File: config.mk
export PLATFORM = asap7
export DESIGN_NAME = bcd_modulo_counter
export DESIGN_NICKNAME = d
export VERILOG_FILES = /design/src/rtl/clock_pkg.sv /design/src/rtl/bcd_digit_counter.sv /design/src/rtl/bcd_modulo_counter.sv
export SDC_FILE = /design/constraint.sdc
export NUM_CORES = 1
export LEC_CHECK = 0
export ABC_AREA = 0
export BUFFER_PORTS_ARGS = -buffer_cell BUFx2_ASAP7_75t_R
export CAP_MARGIN = 5
export CORE_UTILIZATION = 30
export CORNER = WC
export DETAILED_ROUTE_END_ITERATION = 10
export GPL_ROUTABILITY_DRIVEN = 0
export GPL_TIMING_DRIVEN = 1
export PLACE_DENSITY_LB_ADDON = 0.1
export SYNTH_ARGS = -nofsm -noshare
export SYNTH_HDL_FRONTEND = slang
export SYNTH_SLANG_ARGS = --single-unit
File: constraint.sdc
# times in ps, capacitances in fF
create_clock -name clk -period 620 [get_ports clk]
set_input_delay 62 -clock clk [delete_from_list [all_inputs] [get_ports clk]]
set_output_delay 62 -clock clk [all_outputs]
set_load 0.5 [all_outputs]
File: src/rtl/clock_pkg.sv
// Shared clock-time definitions: BCD digit type, digit validation and the
// 24h -> 12h display lookup used by the hour counter and the display driver.
package clock_pkg;

   typedef logic [3:0] bcd_digit_t;

   localparam bcd_digit_t  BCD_MAX_DIGIT  = 4'd9;
   localparam int unsigned HOURS_PER_DAY  = 24;
   localparam int unsigned HOURS_PER_HALF = 12;

   // 12h BCD display value for each 24h hour (index = binary hour).
   localparam logic [7:0] AMPM_HOUR_LUT [HOURS_PER_DAY] = '{
      8'h12, 8'h01, 8'h02, 8'h03, 8'h04, 8'h05, 8'h06, 8'h07, 8'h08, 8'h09, 8'h10, 8'h11,
      8'h12, 8'h01, 8'h02, 8'h03, 8'h04, 8'h05, 8'h06, 8'h07, 8'h08, 8'h09, 8'h10, 8'h11
   };

   // True when the nibble is a legal BCD digit.
   function automatic logic bcd_valid(input bcd_digit_t d);
      return d <= BCD_MAX_DIGIT;
   endfunction

endpackage

File: src/rtl/bcd_digit_counter.sv
// Single BCD digit: load, increment with 9->0 carry, decrement with 0->9 borrow.
// The caller guarantees i_inc and i_dec are never both asserted.
module bcd_digit_counter
   import clock_pkg::*;
#(
   parameter bcd_digit_t RESET_DIGIT = 4'd0
) (
   input  logic       clk,
   input  logic       rst_n,
   input  logic       i_inc,
   input  logic       i_dec,
   input  logic       i_load,
   input  bcd_digit_t i_load_val,
   output bcd_digit_t o_digit,
   output logic       o_carry,
   output logic       o_borrow
);

   bcd_digit_t r_digit;

   // Digit register: load wins, then single-step up or down with wrap.
   always_ff @(posedge clk or negedge rst_n) begin
      if (!rst_n) begin
         r_digit <= RESET_DIGIT;
      end else if (i_load) begin
         r_digit <= i_load_val;
      end else if (i_inc) begin
         r_digit <= (r_digit == BCD_MAX_DIGIT) ? 4'd0 : r_digit + 4'd1;
      end else if (i_dec) begin
         r_digit <= (r_digit == 4'd0) ? BCD_MAX_DIGIT : r_digit - 4'd1;
      end
   end

   assign o_digit  = r_digit;
   assign o_carry  = i_inc & (r_digit == BCD_MAX_DIGIT);
   assign o_borrow = i_dec & (r_digit == 4'd0);

endmodule

File: src/rtl/bcd_modulo_counter.sv
// N-digit BCD modulo counter for clock time units with cascade carry/borrow,
// validated parallel load and optional 12h/AM-PM display mapping.
// Optional feature macro: BCD_COUNTER_AMPM_EN (adds military_time / pm ports).
module bcd_modulo_counter
   import clock_pkg::*;
#(
   parameter int unsigned NUM_DIGITS  = 2,
   parameter int unsigned MODULUS     = 24,
   parameter int unsigned RESET_VALUE = 0
) (
   input  logic                    clk,
   input  logic                    rst_n,
   input  logic                    en,
   input  logic                    dec,
   input  logic                    load,
   input  logic [4*NUM_DIGITS-1:0] load_data,
   output logic                    carry_out,
   output logic                    borrow_out,
   output logic                    load_err,
`ifdef BCD_COUNTER_AMPM_EN
   input  logic                    military_time,
   output logic                    pm,
`endif
   output logic [4*NUM_DIGITS-1:0] data_out
);

   localparam int unsigned DW = 4 * NUM_DIGITS;

   // Binary -> packed BCD, LS digit in the bottom nibble.
   function automatic logic [DW-1:0] bin_to_bcd(input int unsigned b);
      logic [DW-1:0] r;
      int unsigned   v;
      r = '0;
      v = b;
      for (int i = 0; i < int'(NUM_DIGITS); i++) begin
         r[i*4 +: 4] = 4'(v % 10);
         v = v / 10;
      end
      return r;
   endfunction

   // Packed BCD -> binary; only meaningful when every nibble is a legal digit.
   function automatic logic [31:0] bcd_to_bin(input logic [DW-1:0] b);
      logic [31:0] acc;
      acc = '0;
      for (int i = int'(NUM_DIGITS) - 1; i >= 0; i--) begin
         acc = acc * 32'd10 + 32'(b[i*4 +: 4]);
      end
      return acc;
   endfunction

   localparam logic [DW-1:0] MAX_BCD   = bin_to_bcd(MODULUS - 1);
   localparam logic [DW-1:0] RESET_BCD = bin_to_bcd(RESET_VALUE);

   // Reject parameter sets the counter cannot represent.
   if (NUM_DIGITS < 1 || NUM_DIGITS > 9) begin : g_bad_digits
      $error("bcd_modulo_counter: NUM_DIGITS must be 1..9");
   end
   if (MODULUS < 2 || MODULUS > 10 ** NUM_DIGITS) begin : g_bad_modulus
      $error("bcd_modulo_counter: MODULUS out of range for NUM_DIGITS");
   end
   if (RESET_VALUE >= MODULUS) begin : g_bad_reset
      $error("bcd_modulo_counter: RESET_VALUE must be below MODULUS");
   end

   logic [DW-1:0]       w_count;
   logic                w_up;
   logic                w_dn;
   logic                w_at_max;
   logic                w_at_zero;
   logic                w_nibbles_ok;
   logic                w_load_ok;
   logic                w_dig_load;
   logic [DW-1:0]       w_dig_val;
   logic [NUM_DIGITS:0] w_inc_chain;
   logic [NUM_DIGITS:0] w_dec_chain;
   logic                w_unused_top_chain;
   logic                r_load_err;

   // Load outranks counting; simultaneous en and dec cancel.
   assign w_up      = en & ~dec & ~load;
   assign w_dn      = dec & ~en & ~load;
   assign w_at_max  = (w_count == MAX_BCD);
   assign w_at_zero = (w_count == '0);

   assign carry_out  = w_up & w_at_max;
   assign borrow_out = w_dn & w_at_zero;

   // Load is legal only when every nibble is a BCD digit and the value fits the modulus.
   always_comb begin
      w_nibbles_ok = 1'b1;
      for (int i = 0; i < int'(NUM_DIGITS); i++) begin
         if (!bcd_valid(load_data[i*4 +: 4])) begin
            w_nibbles_ok = 1'b0;
         end
      end
   end

   assign w_load_ok = w_nibbles_ok && (bcd_to_bin(load_data) < 32'(MODULUS));

   // Modulus wraps reuse the digit load path: 0 on wrap-up, MODULUS-1 on wrap-down.
   assign w_dig_load = (load & w_load_ok) | carry_out | borrow_out;
   assign w_dig_val  = load ? load_data : (w_up ? '0 : MAX_BCD);

   // Ripple enables start at the LS digit and are suppressed on a modulus wrap.
   assign w_inc_chain[0] = w_up & ~w_at_max;
   assign w_dec_chain[0] = w_dn & ~w_at_zero;

   for (genvar g = 0; g < int'(NUM_DIGITS); g++) begin : g_digit
      bcd_digit_t w_digit;

      bcd_digit_counter #(
         .RESET_DIGIT (RESET_BCD[g*4 +: 4])
      ) u_digit (
         .clk        (clk),
         .rst_n      (rst_n),
         .i_inc      (w_inc_chain[g]),
         .i_dec      (w_dec_chain[g]),
         .i_load     (w_dig_load),
         .i_load_val (w_dig_val[g*4 +: 4]),
         .o_digit    (w_digit),
         .o_carry    (w_inc_chain[g+1]),
         .o_borrow   (w_dec_chain[g+1])
      );

      assign w_count[g*4 +: 4] = w_digit;
   end

   // The MS digit never ripples out because a wrap always happens first.
   assign w_unused_top_chain = w_inc_chain[NUM_DIGITS] | w_dec_chain[NUM_DIGITS];

   // Sticky load rejection flag, updated on every load strobe.
   always_ff @(posedge clk or negedge rst_n) begin
      if (!rst_n) begin
         r_load_err <= 1'b0;
      end else if (load) begin
         r_load_err <= ~w_load_ok;
      end
   end

   assign load_err = r_load_err;

`ifdef BCD_COUNTER_AMPM_EN
   if (!(NUM_DIGITS == 2 && MODULUS == HOURS_PER_DAY)) begin : g_bad_ampm
      $error("bcd_modulo_counter: AM/PM mapping requires NUM_DIGITS=2, MODULUS=24");
   end

   logic [4:0] w_hour_bin;
   assign w_hour_bin = 5'(bcd_to_bin(w_count));

   // Display-only 12h mapping; the stored count remains 24h.
   always_comb begin
      data_out = w_count;
      pm       = 1'b0;
      if (!military_time) begin
         data_out = DW'(AMPM_HOUR_LUT[w_hour_bin]);
         pm       = (w_hour_bin >= 5'(HOURS_PER_HALF));
      end
   end
`else
   assign data_out = w_count;
`endif

endmodule

# Yosys cells after proc, flatten, opt, wreduce, memory -nomap -nowiden
# Index checks and enable logic that the tools add are counted.
# W data, S select, Z words.
[word_totals]
wordCells = 54
inputBits = 13
register_bits = 9
out_inout_bits = 11
[classes]
n_mux = 14
addsub = 5
n_mul = 1
magnitude_cmp = 3
bitwise_logic = 19
eq_ne = 3
reduce_logical = 6
[ops]
columns = ["cell", "n"]
rows = [
  ["$mux W4", 10],
  ["$and A1 B1 Y1", 11],
  ["$add A8 B4 Y9", 1],
  ["$lt A9 B5 Y1 const B", 1],
  ["$add A4 B1 Y4 const B", 2],
  ["$eq A4 B4 Y1 const B", 2],
  ["$eq A8 B6 Y1 const B", 1],
  ["$le A4 B4 Y1 const B", 2],
  ["$logic_not A4 Y1", 2],
  ["$logic_not A8 Y1", 1],
  ["$mux W8", 1],
  ["$sub A4 B1 Y4 const B", 2],
  ["$mul A4 B3 Y7 const B", 1],
  ["$mux W6", 1],
  ["$not A1 Y1", 6],
  ["$reduce_bool A3 Y1", 2],
  ["$mux W1", 2],
  ["$or A1 B1 Y1", 2],
  ["$logic_and A1 B1 Y1", 1],
]

# Logic depth before layout (Yosys ltp)
# Gate-level depths: netlist (run 1).
[depth]
depth_word = 8
ltp_mapped = 9
depth_no_buf = 5

# Hierarchy
# From an unflattened synthesis (run 1), not the netlist that was laid out.
[unflattened]
cells_unflattened = 128
area_unflattened_um2 = 15.178
[modules_own_cells]
columns = ["mod", "seq_area_each_um2", "n_inst", "area_per_inst_um2", "cells_per_inst"]
rows = [
  ["bcd_digit_counter", 1.516, 2, 6.036, 48],
  ["bcd_modulo_counter", 0.379, 1, 3.106, 32],
]

# Least setup slack after synthesis (run 1)
# No wires, ideal clock.
[synth_timing]
path_kind = "register -> register"
start = "register g_digit[0].u_digit.r_digit[2]"
end = "register g_digit[0].u_digit.r_digit[1]"
t_arrival_ps = 412.2
slack_ps = 175.3
setup_ps = 32.5
required_time_ps = 587.5
period_less_slack_ps = 444.7
n_path_buf = 3
path_stages_with_launch = 9
cell_sequence = "DFFASRHQNx1 > BUFx4f > AND4x1 > AND4x1 > BUFx2 > OA22x2 > AO211x2 > OA211x2 > BUFx6f"
[synth_via]
elab_chain_cells = 5
elab_cells_between_ends = 18
classes_between = "eq/ne (2); mux (5); bitwise (8); reduce/logical (3)"
[synth_lines]
columns = ["item", "line", "rtl"]
rows = [
  ["from (decl)", "bcd_digit_counter.sv:19", "bcd_digit_t r_digit;"],
  ["from (signal assigned)", "bcd_digit_counter.sv:26", "r_digit <= i_load_val;"],
  ["from (signal assigned)", "bcd_digit_counter.sv:28", "r_digit <= (r_digit == BCD_MAX_DIGIT) ? 4'd0 : r_digit + 4'd1;"],
  ["from (signal assigned)", "bcd_digit_counter.sv:30", "r_digit <= (r_digit == 4'd0) ? BCD_MAX_DIGIT : r_digit - 4'd1;"],
  ["$eq A8 B6 Y1 / $logic_not A4 Y1 (equally long branches)", "bcd_modulo_counter.sv:83, bcd_digit_counter.sv:30", ""],
  ["$and A1 B1 Y1 (tied with other cells)", "bcd_modulo_counter.sv:86", "assign carry_out = w_up & w_at_max;"],
  ["$or A1 B1 Y1 (tied with other cells)", "bcd_modulo_counter.sv:102", "assign w_dig_load = (load & w_load_ok) | carry_out | borrow_out;"],
  ["$or A1 B1 Y1 / $mux W4 (equally long branches)", "bcd_modulo_counter.sv:102, bcd_digit_counter.sv:27", ""],
  ["$reduce_bool A3 Y1 (no line) / $mux W4 (equally long branches)", "n/a", ""],
]
# Several ways; a longest one is shown, not always the timed one. The select of a mux whose other input is x is not followed.
# A chain may end at the register's enable or synchronous reset.

# Worst setup path after layout (run 1)
[layout_timing]
start = "register g_digit[0].u_digit.r_digit[2]"
end = "register g_digit[0].u_digit.r_digit[2]"
[layout_via]
elab_chain_cells = 5
elab_cells_between_ends = 20
classes_between = "add/sub (2); eq/ne (2); mux (5); bitwise (8); reduce/logical (3)"
[layout_lines]
columns = ["item", "line", "rtl"]
rows = [
  ["$sub A4 B1 Y4 (tied with other cells)", "bcd_digit_counter.sv:30", ""],
  ["$mux W4 (tied with other cells)", "bcd_digit_counter.sv:30", ""],
  ["$mux W4 (tied with other cells)", "bcd_digit_counter.sv:29", "end else if (i_dec) begin"],
  ["$mux W4 / $or A1 B1 Y1 (equally long branches)", "bcd_digit_counter.sv:27, bcd_modulo_counter.sv:102", ""],
  ["$mux W4 / $reduce_bool A3 Y1 (equally long branches)", "n/a", ""],
]
# Several ways; a longest one is shown, not always the timed one. The select of a mux whose other input is x is not followed.

==> summary.txt, run 1 <==
Detailed routing
  – Iter 0 DRT Violations: 58
  – DRT antenna net count: 0
  – Vias: 1,231
  – Vias/cell: 6.31
  – Drt pass-1 iters: 3
  – Total Wirelength: 352 um
  – Residual DRC: 0
  – Avg WL per Cell: 1.81 um

Synthesis
  – Top-area cell type share of the netlist area: 21.6%
  – Post-Synthesis Cells: 121
  – Simple-Gate Fraction of Synth Area: 25.6%
  – Area leader, netlist: DFFASRHQNx1
  – Adder-cell area share of the yosys netlist: 0%
  – Unique masters post-synth: 36
  – Avg Cell Area, Syn: 0.130 um2
  – Sequential area share after synthesis: 21.6%
  – Synth Register Bits: 9
  – Most used flip-flop cell after synthesis: DFFASRHQNx1
  – Asr flop ratio synth: 100%
  – Mapped cell area: 15.8 um2
  – Post-synthesis compound-gate area fraction: 32.6%
  – Largest cells by area after synthesis: DFFASRHQNx1 22%, BUFx6f 5.5%, XNOR2x2 5.1%, OA21x2 4.5%, AO211x2 4.4%
  – Yosys Warn Count: 1
  – Largest family of logic cells by synthesized area: compound AO/OA/AOI/OAI gates
  – Top post-synthesis cells by count: 11 x INVx1, 9 x DFFASRHQNx1, 8 x OR3x1, 7 x OA21x2
  – Cell with the most instances after synthesis: INVx1
  – XOR/XNOR share of the synthesized area: 6.10%

STA
  – Worst Tran Pin Value: 166 ps
  – Fin worst setup slack: 106 ps
  – Slew margin rel.: 48.1%
  – Max-slew violation count: 0
  – Final setup violation count: 0
  – Setup TNS Final: 0 ps
  – Period Utilization, post-route: 82.9%
  – Max Clk Rate: 1950 MHz
  – Hold Vio Cnt, Final: 0
  – Clock period minus worst slack: 514 ps
  – Final Skew: 4.11 ps
  – RSZ-0062 raised after global routing: false

Worst setup path
  – Crit Path Max Fanout: 11
  – CP Launch Type: flop
  – CP max-delay cell: DFFASRHQNx1
  – Crit path cell chain: AND4x1 > AND4x1 > AO221x1 > OR3x1 > AND4x1
  – WP buf/inv: 0
  – Reg2Reg Setup Slack: 106 ps
  – Crit path max-delay family: simple AND/OR/NAND/NOR gates
  – Critical path destination: g_digit[0].u_digit.o_digit[2]$_DFFE_PN0P_
  – Reg-to-Reg End: g_digit[0].u_digit.o_digit[2]$_DFFE_PN0P_
  – Critical path class: reg -> reg
  – Worst path most repeated cell: AND4x1
  – Worst R2R Path Depth: 5
  – WP data arrival: 547 ps
  – RR Startpoint: g_digit[0].u_digit.o_digit[2]$_DFFE_PN0P_
  – Critical Path Start: g_digit[0].u_digit.o_digit[2]$_DFFE_PN0P_
  – Worst path required time: 653 ps
  – Setup crit end kind: flop
  – Critical path depth: 5
  – Worst path max stage delay: 129 ps

Floorplan
  – Die area: 85.6 um2
  – Die width: 9.25 um
  – Die H: 9.25 um
  – Initial core utilization: 31.3%
  – FP Rows: 26
  – IO Pins: 24
  – Core ar.: 50.4 um2

Global route
  – M4 usage: 1.23%
  – Gr usage total: 5.09%
  – M2 Use GR: 12.1%
  – Gr busiest metal: M2
  – First-pass GRT wire length: 559 um
  – Vias in the first global route: 1,141
  – Largest net degree at the start of global routing: 13
  – M3 GRT Util: 9.53%
  – Remaining Overflow, GRT: 0

Placed design
  – Detailed placer's ending HPWL: 282 um
  – IO Port Bufs: 23
  – Dpl ws: 106 ps
  – DP Area: 17.7 um2

Clocking
  – Clock buffer depth: 2
  – H-Tree Depth: 1
  – Num CTS Buffers: 3
  – Root buffer cell: BUFx2
  – Number of post-CTS setup repair buffers: 0
  – Clock slew at reported path FFs: 29 ps
  – Sink Count: 9
  – Clock latency on the worst-skew pair: 58 ps
  – Post-CTS resize count: 0
  – CTS tree: built

Layout
  – Share of cells above drive strength 1: 43.4%
  – Final Cell Area: 18.1 um2
  – # fillers: 269
  – Number of diodes: 0
  – Nets: 157
  – P&R area growth vs syn: 14.4%

Power and ir drop
  – Lkg Pwr: 182 nW
  – Peak VDD IR: 766 uV
  – Power per cell area: 5990 nW/um2
  – Reg power frac: 31.5%
  – P_sw: 45.1 uW
  – Clock Power Share: 9.1%
  – Pint: 62.9 uW
  – Switching share of total power: 41.7%
  – Combinational Power Share: 59.4%

Run status
  – Outcome: complete, no violations

Hold path
  – Hold Path Class: in -> async

Job
  – Max Cap Viol: 0
[layout make-up]
class | instances | area [um2] | area share [%]
multi-input combinational | 85 | 10.1 | 56.2
sequential | 9 | 3.41 | 18.9
timing repair buffer | 24 | 1.75 | 9.69
tap | 52 | 1.52 | 8.40
inverter | 12 | 0.539 | 2.99
tie | 9 | 0.394 | 2.18
clock buffer | 4 | 0.292 | 1.62
[logic make-up after synthesis]
family | count (synthesis)
other | 1
xor gates and xnor gates | 6
AOI/OAI and AO/OA | 38
and+or+nand+nor | 41
DFF | 9
buffers and inverters | 26
[cell usage in the layout (no fill, tap or decap), types with 2 or more instances in the layout]
| cell | instances |
|---|---|
| OR3x1 | 8 |
| INVx1 | 11 |
| OA31x2 | 2 |
| AND4x1 | 6 |
| OA22x2 | 2 |
| OAI21x1 | 3 |
| OR2x2 | 3 |
| TIEHIx1 | 9 |
| AO221x1 | 2 |
| XNOR2x2 | 5 |
| NOR3x1 | 3 |
| AND2x2 | 4 |
| OAI22x1 | 3 |
| OA21x2 | 7 |
| AO21x1 | 4 |
| AO32x1 | 2 |
| DFFASRHQNx1 | 9 |
| AND3x1 | 6 |
| BUFx2 | 28 |
| AOI21x1 | 2 |
| NOR2x1 | 6 |
| AO211x2 | 3 |
| OA211x2 | 5 |
[power groups by stage]
stage / sequential, mW / clock [mW] / combinational, mW
after floorplan: 0.0235 / 0 / 0.0724
after global placement: 0.0343 / 0 / 0.0648
after detailed placement: 0.0338 / 0 / 0.0648
after CTS: 0.0340 / 0.0100 / 0.0648
after global routing: 0.0350 / 0.0107 / 0.0679
final: 0.0341 / 0.00985 / 0.0642
[layer usage]
layer,vias to the layer above,wire [um]
M3,55,166
M2,691,152
M6,0,0
M5,0,10
M7,-,0
M1,472,-
M4,13,22
[sequential cells by signal, summed over array words and instances (netlist names)]
register and count:
g_digit.u_digit.o_digit 8, load_err 1
[repair_timing]
item / 4_1_cts / 5_1_grt
setup endpoints to repair: 0 / 0
hold buffers: 0 / 1
endpoints found under the hold margin: 0 / 9
[worst min path at each step]
stage,startpoint,end,cells past startpoint
CTS,rst_n,g_digit[0].u_digit.o_digit[3]$_DFFE_PN0P_,1
global route,rst_n,g_digit[0].u_digit.o_digit[3]$_DFFE_PN0P_,2
global placement,rst_n,g_digit[0].u_digit.o_digit[0]$_DFFE_PN0P_,1
floorplan,rst_n,g_digit[0].u_digit.o_digit[0]$_DFFE_PN0P_,0
finish,rst_n,g_digit[0].u_digit.o_digit[0]$_DFFE_PN0P_,2
detailed placement,rst_n,g_digit[0].u_digit.o_digit[3]$_DFFE_PN0P_,1
[through the flow]
stage | hold slack [ps] | power [mW] | instances | utilization (%)
2_1_floorplan | 33.8 | 0.0959 | 129 | -
3_3_place_gp | 69.1 | 0.0991 | 190 | 35.1
3_5_place_dp | 69.9 | 0.0987 | 190 | 35.1
4_1_cts | 0.914 | 0.109 | 194 | 35.7
5_1_grt | 21.2 | 0.114 | 195 | 35.8
6_report | 23.5 | 0.108 | 195 | 35.8
[worst register-to-register path: stages (launching register included)]
cell	delay, ps
DFFASRHQNx1	129
AND4x1	61
AND4x1	104
AO221x1	108
OR3x1	42
AND4x1	45
(Power assumes the default switching activity.)
==> inputs of run 2 (changes only) <==
Clock period 620 ps to 461 ps, I/O delays scaled along.
==> summary.txt, run 2 (synthesis gave the netlist of run 1 again) <==
Run status
  – Outcome: complete, no violations

STA
  – Worst hold slack: 8.85 ps
  – Final setup violation count: 0
  – Max Clk Rate: 2270 MHz
  – Slew margin rel.: 62.0%
  – Worst Tran Pin Value: 121 ps
  – Max-slew violation count: 0
  – Final Skew: 3.48 ps
  – RSZ-0062 raised after global routing: false
  – Setup TNS Final: 0 ps
  – Hold Vio Cnt, Final: 0
  – Period Utilization, post-route: 95.6%
  – Clock period minus worst slack: 441 ps

Layout
  – Nets: 173
  – # fillers: 280
  – Number of flip-flops in the largest register: 8
  – Commonest non-fill, non-tap cell in the layout: BUFx2
  – Number of diodes: 0
  – Share of cells above drive strength 1: 49.1%
  – P&R area growth vs syn: 21.9%
  – Most frequent cells in the layout: 43 x BUFx2, 11 x INVx1, 9 x DFFASRHQNx1, 9 x TIEHIx1, 8 x OR3x1

Floorplan
  – IO Pins: 24
  – Core ar.: 50.4 um2
  – Die H: 9.25 um
  – Die width: 9.25 um
  – Initial core utilization: 31.3%
  – FP Rows: 26
  – Die area: 85.6 um2

Hold path
  – Hold Path Class: in -> async

Worst setup path
  – CP Launch Type: flop
  – Crit path cell chain: OR2x2 > OR5x1 > OA21x2 > XNOR2x2 > AO21x1
  – Setup crit end kind: flop
  – Worst path max stage delay: 119 ps
  – Critical path class: reg -> reg
  – Crit Path Max Fanout: 8
  – CP max-delay cell: DFFASRHQNx1
  – Worst path required time: 490 ps
  – WP data arrival: 470 ps

Clocking
  – Clock buffer depth: 2
  – Num CTS Buffers: 3
  – Clock latency on the worst-skew pair: 57 ps
  – H-Tree Depth: 1
  – Clock slew at reported path FFs: 29 ps
  – Root buffer cell: BUFx2
  – Sink Count: 9
  – CTS tree: built

Placed design
  – Detailed placer's ending HPWL: 299 um
  – IO Port Bufs: 23

Detailed routing
  – Max layer used: M5
  – Vias/cell: 6.19
  – Vias: 1,307
  – DR WL M3: 154 um
  – Total Wirelength: 353 um
  – DRT antenna net count: 0
  – Drt pass-1 iters: 2
  – Avg WL per Cell: 1.67 um
  – Iter 0 DRT Violations: 60
  – Residual DRC: 0
  – Routed length on M2: 152 um
  – M4 wire length: 34 um

Power and ir drop
  – Reg power frac: 23.1%
  – Clock Power Share: 8.6%
  – Combinational Power Share: 68.2%
  – Switching share of total power: 40.9%
  – Lkg Pwr: 206 nW
  – Peak VDD IR: 1500 uV
  – P_sw: 63.1 uW
  – Total power: 154 uW
  – Pint: 91.2 uW
  – Power per cell area: 8030 nW/um2

Global route
  – Vias in the first global route: 1,159
  – First-pass GRT wire length: 582 um
  – Gr usage total: 5.28%
  – Remaining Overflow, GRT: 0
  – Largest net degree at the start of global routing: 11

Job
  – Max Cap Viol: 0
[run 2: routing by layer]
metal  vias up  global-route usage, %
M6           0                      0
M5           0                   1.73
M2         711                   13.4
M7           -                      0
M4          13                   1.56
M1         504                      -
M3          79                   9.21
[run 2: power by group through the flow]
stage                     Combinational, mW  Sequential, mW  Clock, mW
after floorplan                      0.0974          0.0316          0
after global placement                0.107          0.0363          0
after detailed placement              0.106          0.0359          0
after CTS                             0.106          0.0359     0.0134
after global routing                  0.111          0.0365     0.0140
final                                 0.105          0.0357     0.0133
[run 2: layout make-up]
class                      count  area, um2  area share, %
multi-input combinational     85       10.1           52.8
sequential                     9       3.41           17.7
timing repair buffer          40       2.93           15.2
tap                           52       1.52           7.88
inverter                      12      0.539           2.81
tie                            9      0.394           2.05
clock buffer                   4      0.292           1.52
[run 2: path summary, 6_finish.rpt]
check | startpoint | end | slack [ps] | cells past startpoint
worst max register to register | g_digit[0].u_digit.o_digit[0]$_DFFE_PN0P_ | g_digit[1].u_digit.o_digit[0]$_DFFE_PN0P_ | 20 | 5
worst max-delay path | g_digit[0].u_digit.o_digit[0]$_DFFE_PN0P_ | g_digit[1].u_digit.o_digit[0]$_DFFE_PN0P_ | 20 | 5
worst min-delay path | rst_n | g_digit[0].u_digit.o_digit[1]$_DFFE_PN0P_ | 9 | 2
worst min register to register | load_err$_DFFE_PN0P_ | load_err$_DFFE_PN0P_ | 84 | 1
min in group clk | load_data[6] | load_err$_DFFE_PN0P_ | 38 | 3
max in group asynchronous | rst_n | g_digit[1].u_digit.o_digit[3]$_DFFE_PN0P_ | 429 | 2
[run 2: stage by stage]
stage                     cells  utilization, %  instance area, um2  setup slack (ps)
final                       211            38.1                19.2              20.1
after global routing        211            38.1                19.2              9.93
after CTS                   211            38.1                19.2              20.6
after detailed placement    206            37.4                18.9              22.2
after global placement      206            37.4                18.9              29.3
after floorplan             129               -                16.1              16.3
[run 2: worst max-delay path: cells and delay by family (launching register included)]
| kind | cells | cell delay [ps] |
|---|---|---|
| compound gates | 2 | 82 |
| xor+xnor | 1 | 47 |
| flops | 1 | 119 |
| simple gates | 2 | 163 |
[run 2: repair_timing]
item	CTS	global route
setup buffers	0	0
hold endpoints to repair	9	0
hold buffers	1	0
resized for setup	0	0
==> inputs of run 3 (changes only) <==
Settings changed: SYNTH_HIERARCHICAL set to 1, SYNTH_MINIMUM_KEEP_SIZE set to 0.
==> summary.txt, run 3 <==
Power and ir drop
  – P_sw: 49.1 uW
  – Lkg Pwr: 283 nW
  – Power per cell area: 6000 nW/um2
  – Clock Power Share: 15.2%
  – Combinational Power Share: 62.5%
  – Pint: 78.6 uW
  – Switching share of total power: 38.4%
  – Peak VDD IR: 1070 uV
  – Reg power frac: 22.3%

Layout
  – P&R area growth vs syn: 42.7%
  – Nets: 205
  – Number of diodes: 0
  – Final Cell Area: 21.3 um2
  – Number of flip-flops in the largest register: 8
  – Share of cells above drive strength 1: 62.8%
  – Commonest non-fill, non-tap cell in the layout: BUFx2
  – Most frequent cells in the layout: 57 x BUFx2, 14 x OR3x1

Detailed routing
  – Avg WL per Cell: 1.52 um
  – Iter 0 DRT Violations: 21
  – Residual DRC: 0
  – DRT antenna net count: 0
  – Vias: 1,375
  – Drt pass-1 iters: 3
  – Vias/cell: 5.71
  – Total Wirelength: 366 um

STA
  – Worst hold slack: 4.39 ps
  – Slew margin rel.: 79.4%
  – RSZ-0062 raised after global routing: true
  – Worst Tran Pin Value: 65.8 ps
  – Max-slew violation count: 0
  – Hold Vio Cnt, Final: 0
  – Period Utilization, post-route: 110%
  – Clock period minus worst slack: 506 ps
  – Final Skew: 4.97 ps
  – Setup TNS Final: -273 ps
  – Fin worst setup slack: -45.5 ps
  – Final setup violation count: 8
  – Max Clk Rate: 1970 MHz

Clocking
  – Clock buffer depth: 2
  – Clock latency on the worst-skew pair: 59 ps
  – Clock slew at reported path FFs: 34 ps
  – CTS tree: built
  – Root buffer cell: BUFx2
  – Sink Count: 9
  – Num CTS Buffers: 3
  – H-Tree Depth: 1

Synthesis
  – Yosys Warn Count: 34
  – Mapped cell area: 14.9 um2
  – Post-Synthesis Cells: 126
  – Avg Cell Area, Syn: 0.119 um2

Worst setup path
  – Crit Path Max Fanout: 3
  – CP Launch Type: flop
  – Setup crit end kind: flop
  – Worst path required time: 512 ps
  – Critical path class: reg -> reg
  – WP data arrival: 557 ps

Job
  – Max Cap Viol: 0

Floorplan
  – IO Pins: 24
  – Die width: 9.06 um
  – Die H: 9.06 um
  – Initial core utilization: 31.5%
  – Die area: 82.0 um2
  – Core ar.: 47.4 um2
  – FP Rows: 25

Global route
  – Remaining Overflow, GRT: 0
  – Largest net degree at the start of global routing: 10
  – First-pass GRT wire length: 609 um
  – Gr usage total: 6.02%
  – Vias in the first global route: 1,322

Placed design
  – Detailed placer's ending HPWL: 310 um
  – DP Area: 20.2 um2
  – IO Port Bufs: 23

Run status
  – Outcome: finished, violations left
  – Failing checks: negative setup slack

Hold path
  – Hold Path Class: in -> async
run 3: critical path: stages (launching register included):
cell	delay, ps
DFFASRHQNx1	100
INVx2	20
OR5x1	77
OR4x1	61
AND4x2	36
AND5x2	37
OR2x6	42
OR3x1	44
OA21x2	26
OA211x2	53
run 3: worst paths after layout:
path,from,to,slack (ps),cells past startpoint
max in group asynchronous,rst_n,g_digit[1].u_digit/o_digit[2]$_DFFE_PN0P_,431,2
min in group clk,load_data[5],load_err$_DFFE_PN0P_,59,4
min reg2reg,load_err$_DFFE_PN0P_,load_err$_DFFE_PN0P_,86,1
max,g_digit[0].u_digit/o_digit[2]$_DFFE_PN0P_,g_digit[1].u_digit/o_digit[3]$_DFFE_PN0P_,-45,9
max reg2reg,g_digit[0].u_digit/o_digit[2]$_DFFE_PN0P_,g_digit[1].u_digit/o_digit[3]$_DFFE_PN0P_,-45,9
min,rst_n,g_digit[0].u_digit/o_digit[2]$_DFFE_PN0P_,4,2
run 3: per-stage QoR:
stage | std cells | power [mW] | setup WS (ps) | util (%)
3_3_place_gp | 235 | 0.106 | -49.8 | 42.6
6_report | 241 | 0.128 | -45.5 | 45.0
3_5_place_dp | 235 | 0.106 | -50.2 | 42.6
2_1_floorplan | 132 | 0.0879 | -107 | -
5_1_grt | 241 | 0.133 | -61.1 | 45.0
4_1_cts | 240 | 0.127 | -46.8 | 44.7
run 3: power groups by stage:
stage                     clock network, mW  logic, mW  registers (mW)
final                                0.0195     0.0800          0.0285
after global routing                 0.0202     0.0838          0.0288
after CTS                            0.0195     0.0790          0.0285
after detailed placement                  0     0.0772          0.0289
after global placement                    0     0.0775          0.0288
after floorplan                           0     0.0604          0.0274
run 3: final cells by class:
cell class              count  area [um2]
well taps                  50        1.46
multi-input cells          89        9.78
flip-flops and latches      9        3.41
repair buffers             63        4.90
clock buffers               4       0.423
tie cells                   9       0.394
inverters                  17       0.962
fillers                   292        26.1
run 3: per-layer routing:
| layer | global-route usage, % | wire length (um) | vias up |
|---|---|---|---|
| M7 | 0 | 0 | - |
| M6 | 0 | 0 | 0 |
| M5 | 1.68 | 9 | 0 |
| M4 | 1.96 | 34 | 9 |
| M3 | 11.5 | 170 | 73 |
| M2 | 14.0 | 151 | 737 |
| M1 | - | - | 556 |
run 3: timing repair:
action                                 4_1_cts  5_1_grt
resized for setup                            7        3
endpoints found under the hold margin        9        0
setup buffers                                0        2
hold buffers                                 1        0
pin swaps                                    8        3
setup endpoints to repair                    9       10
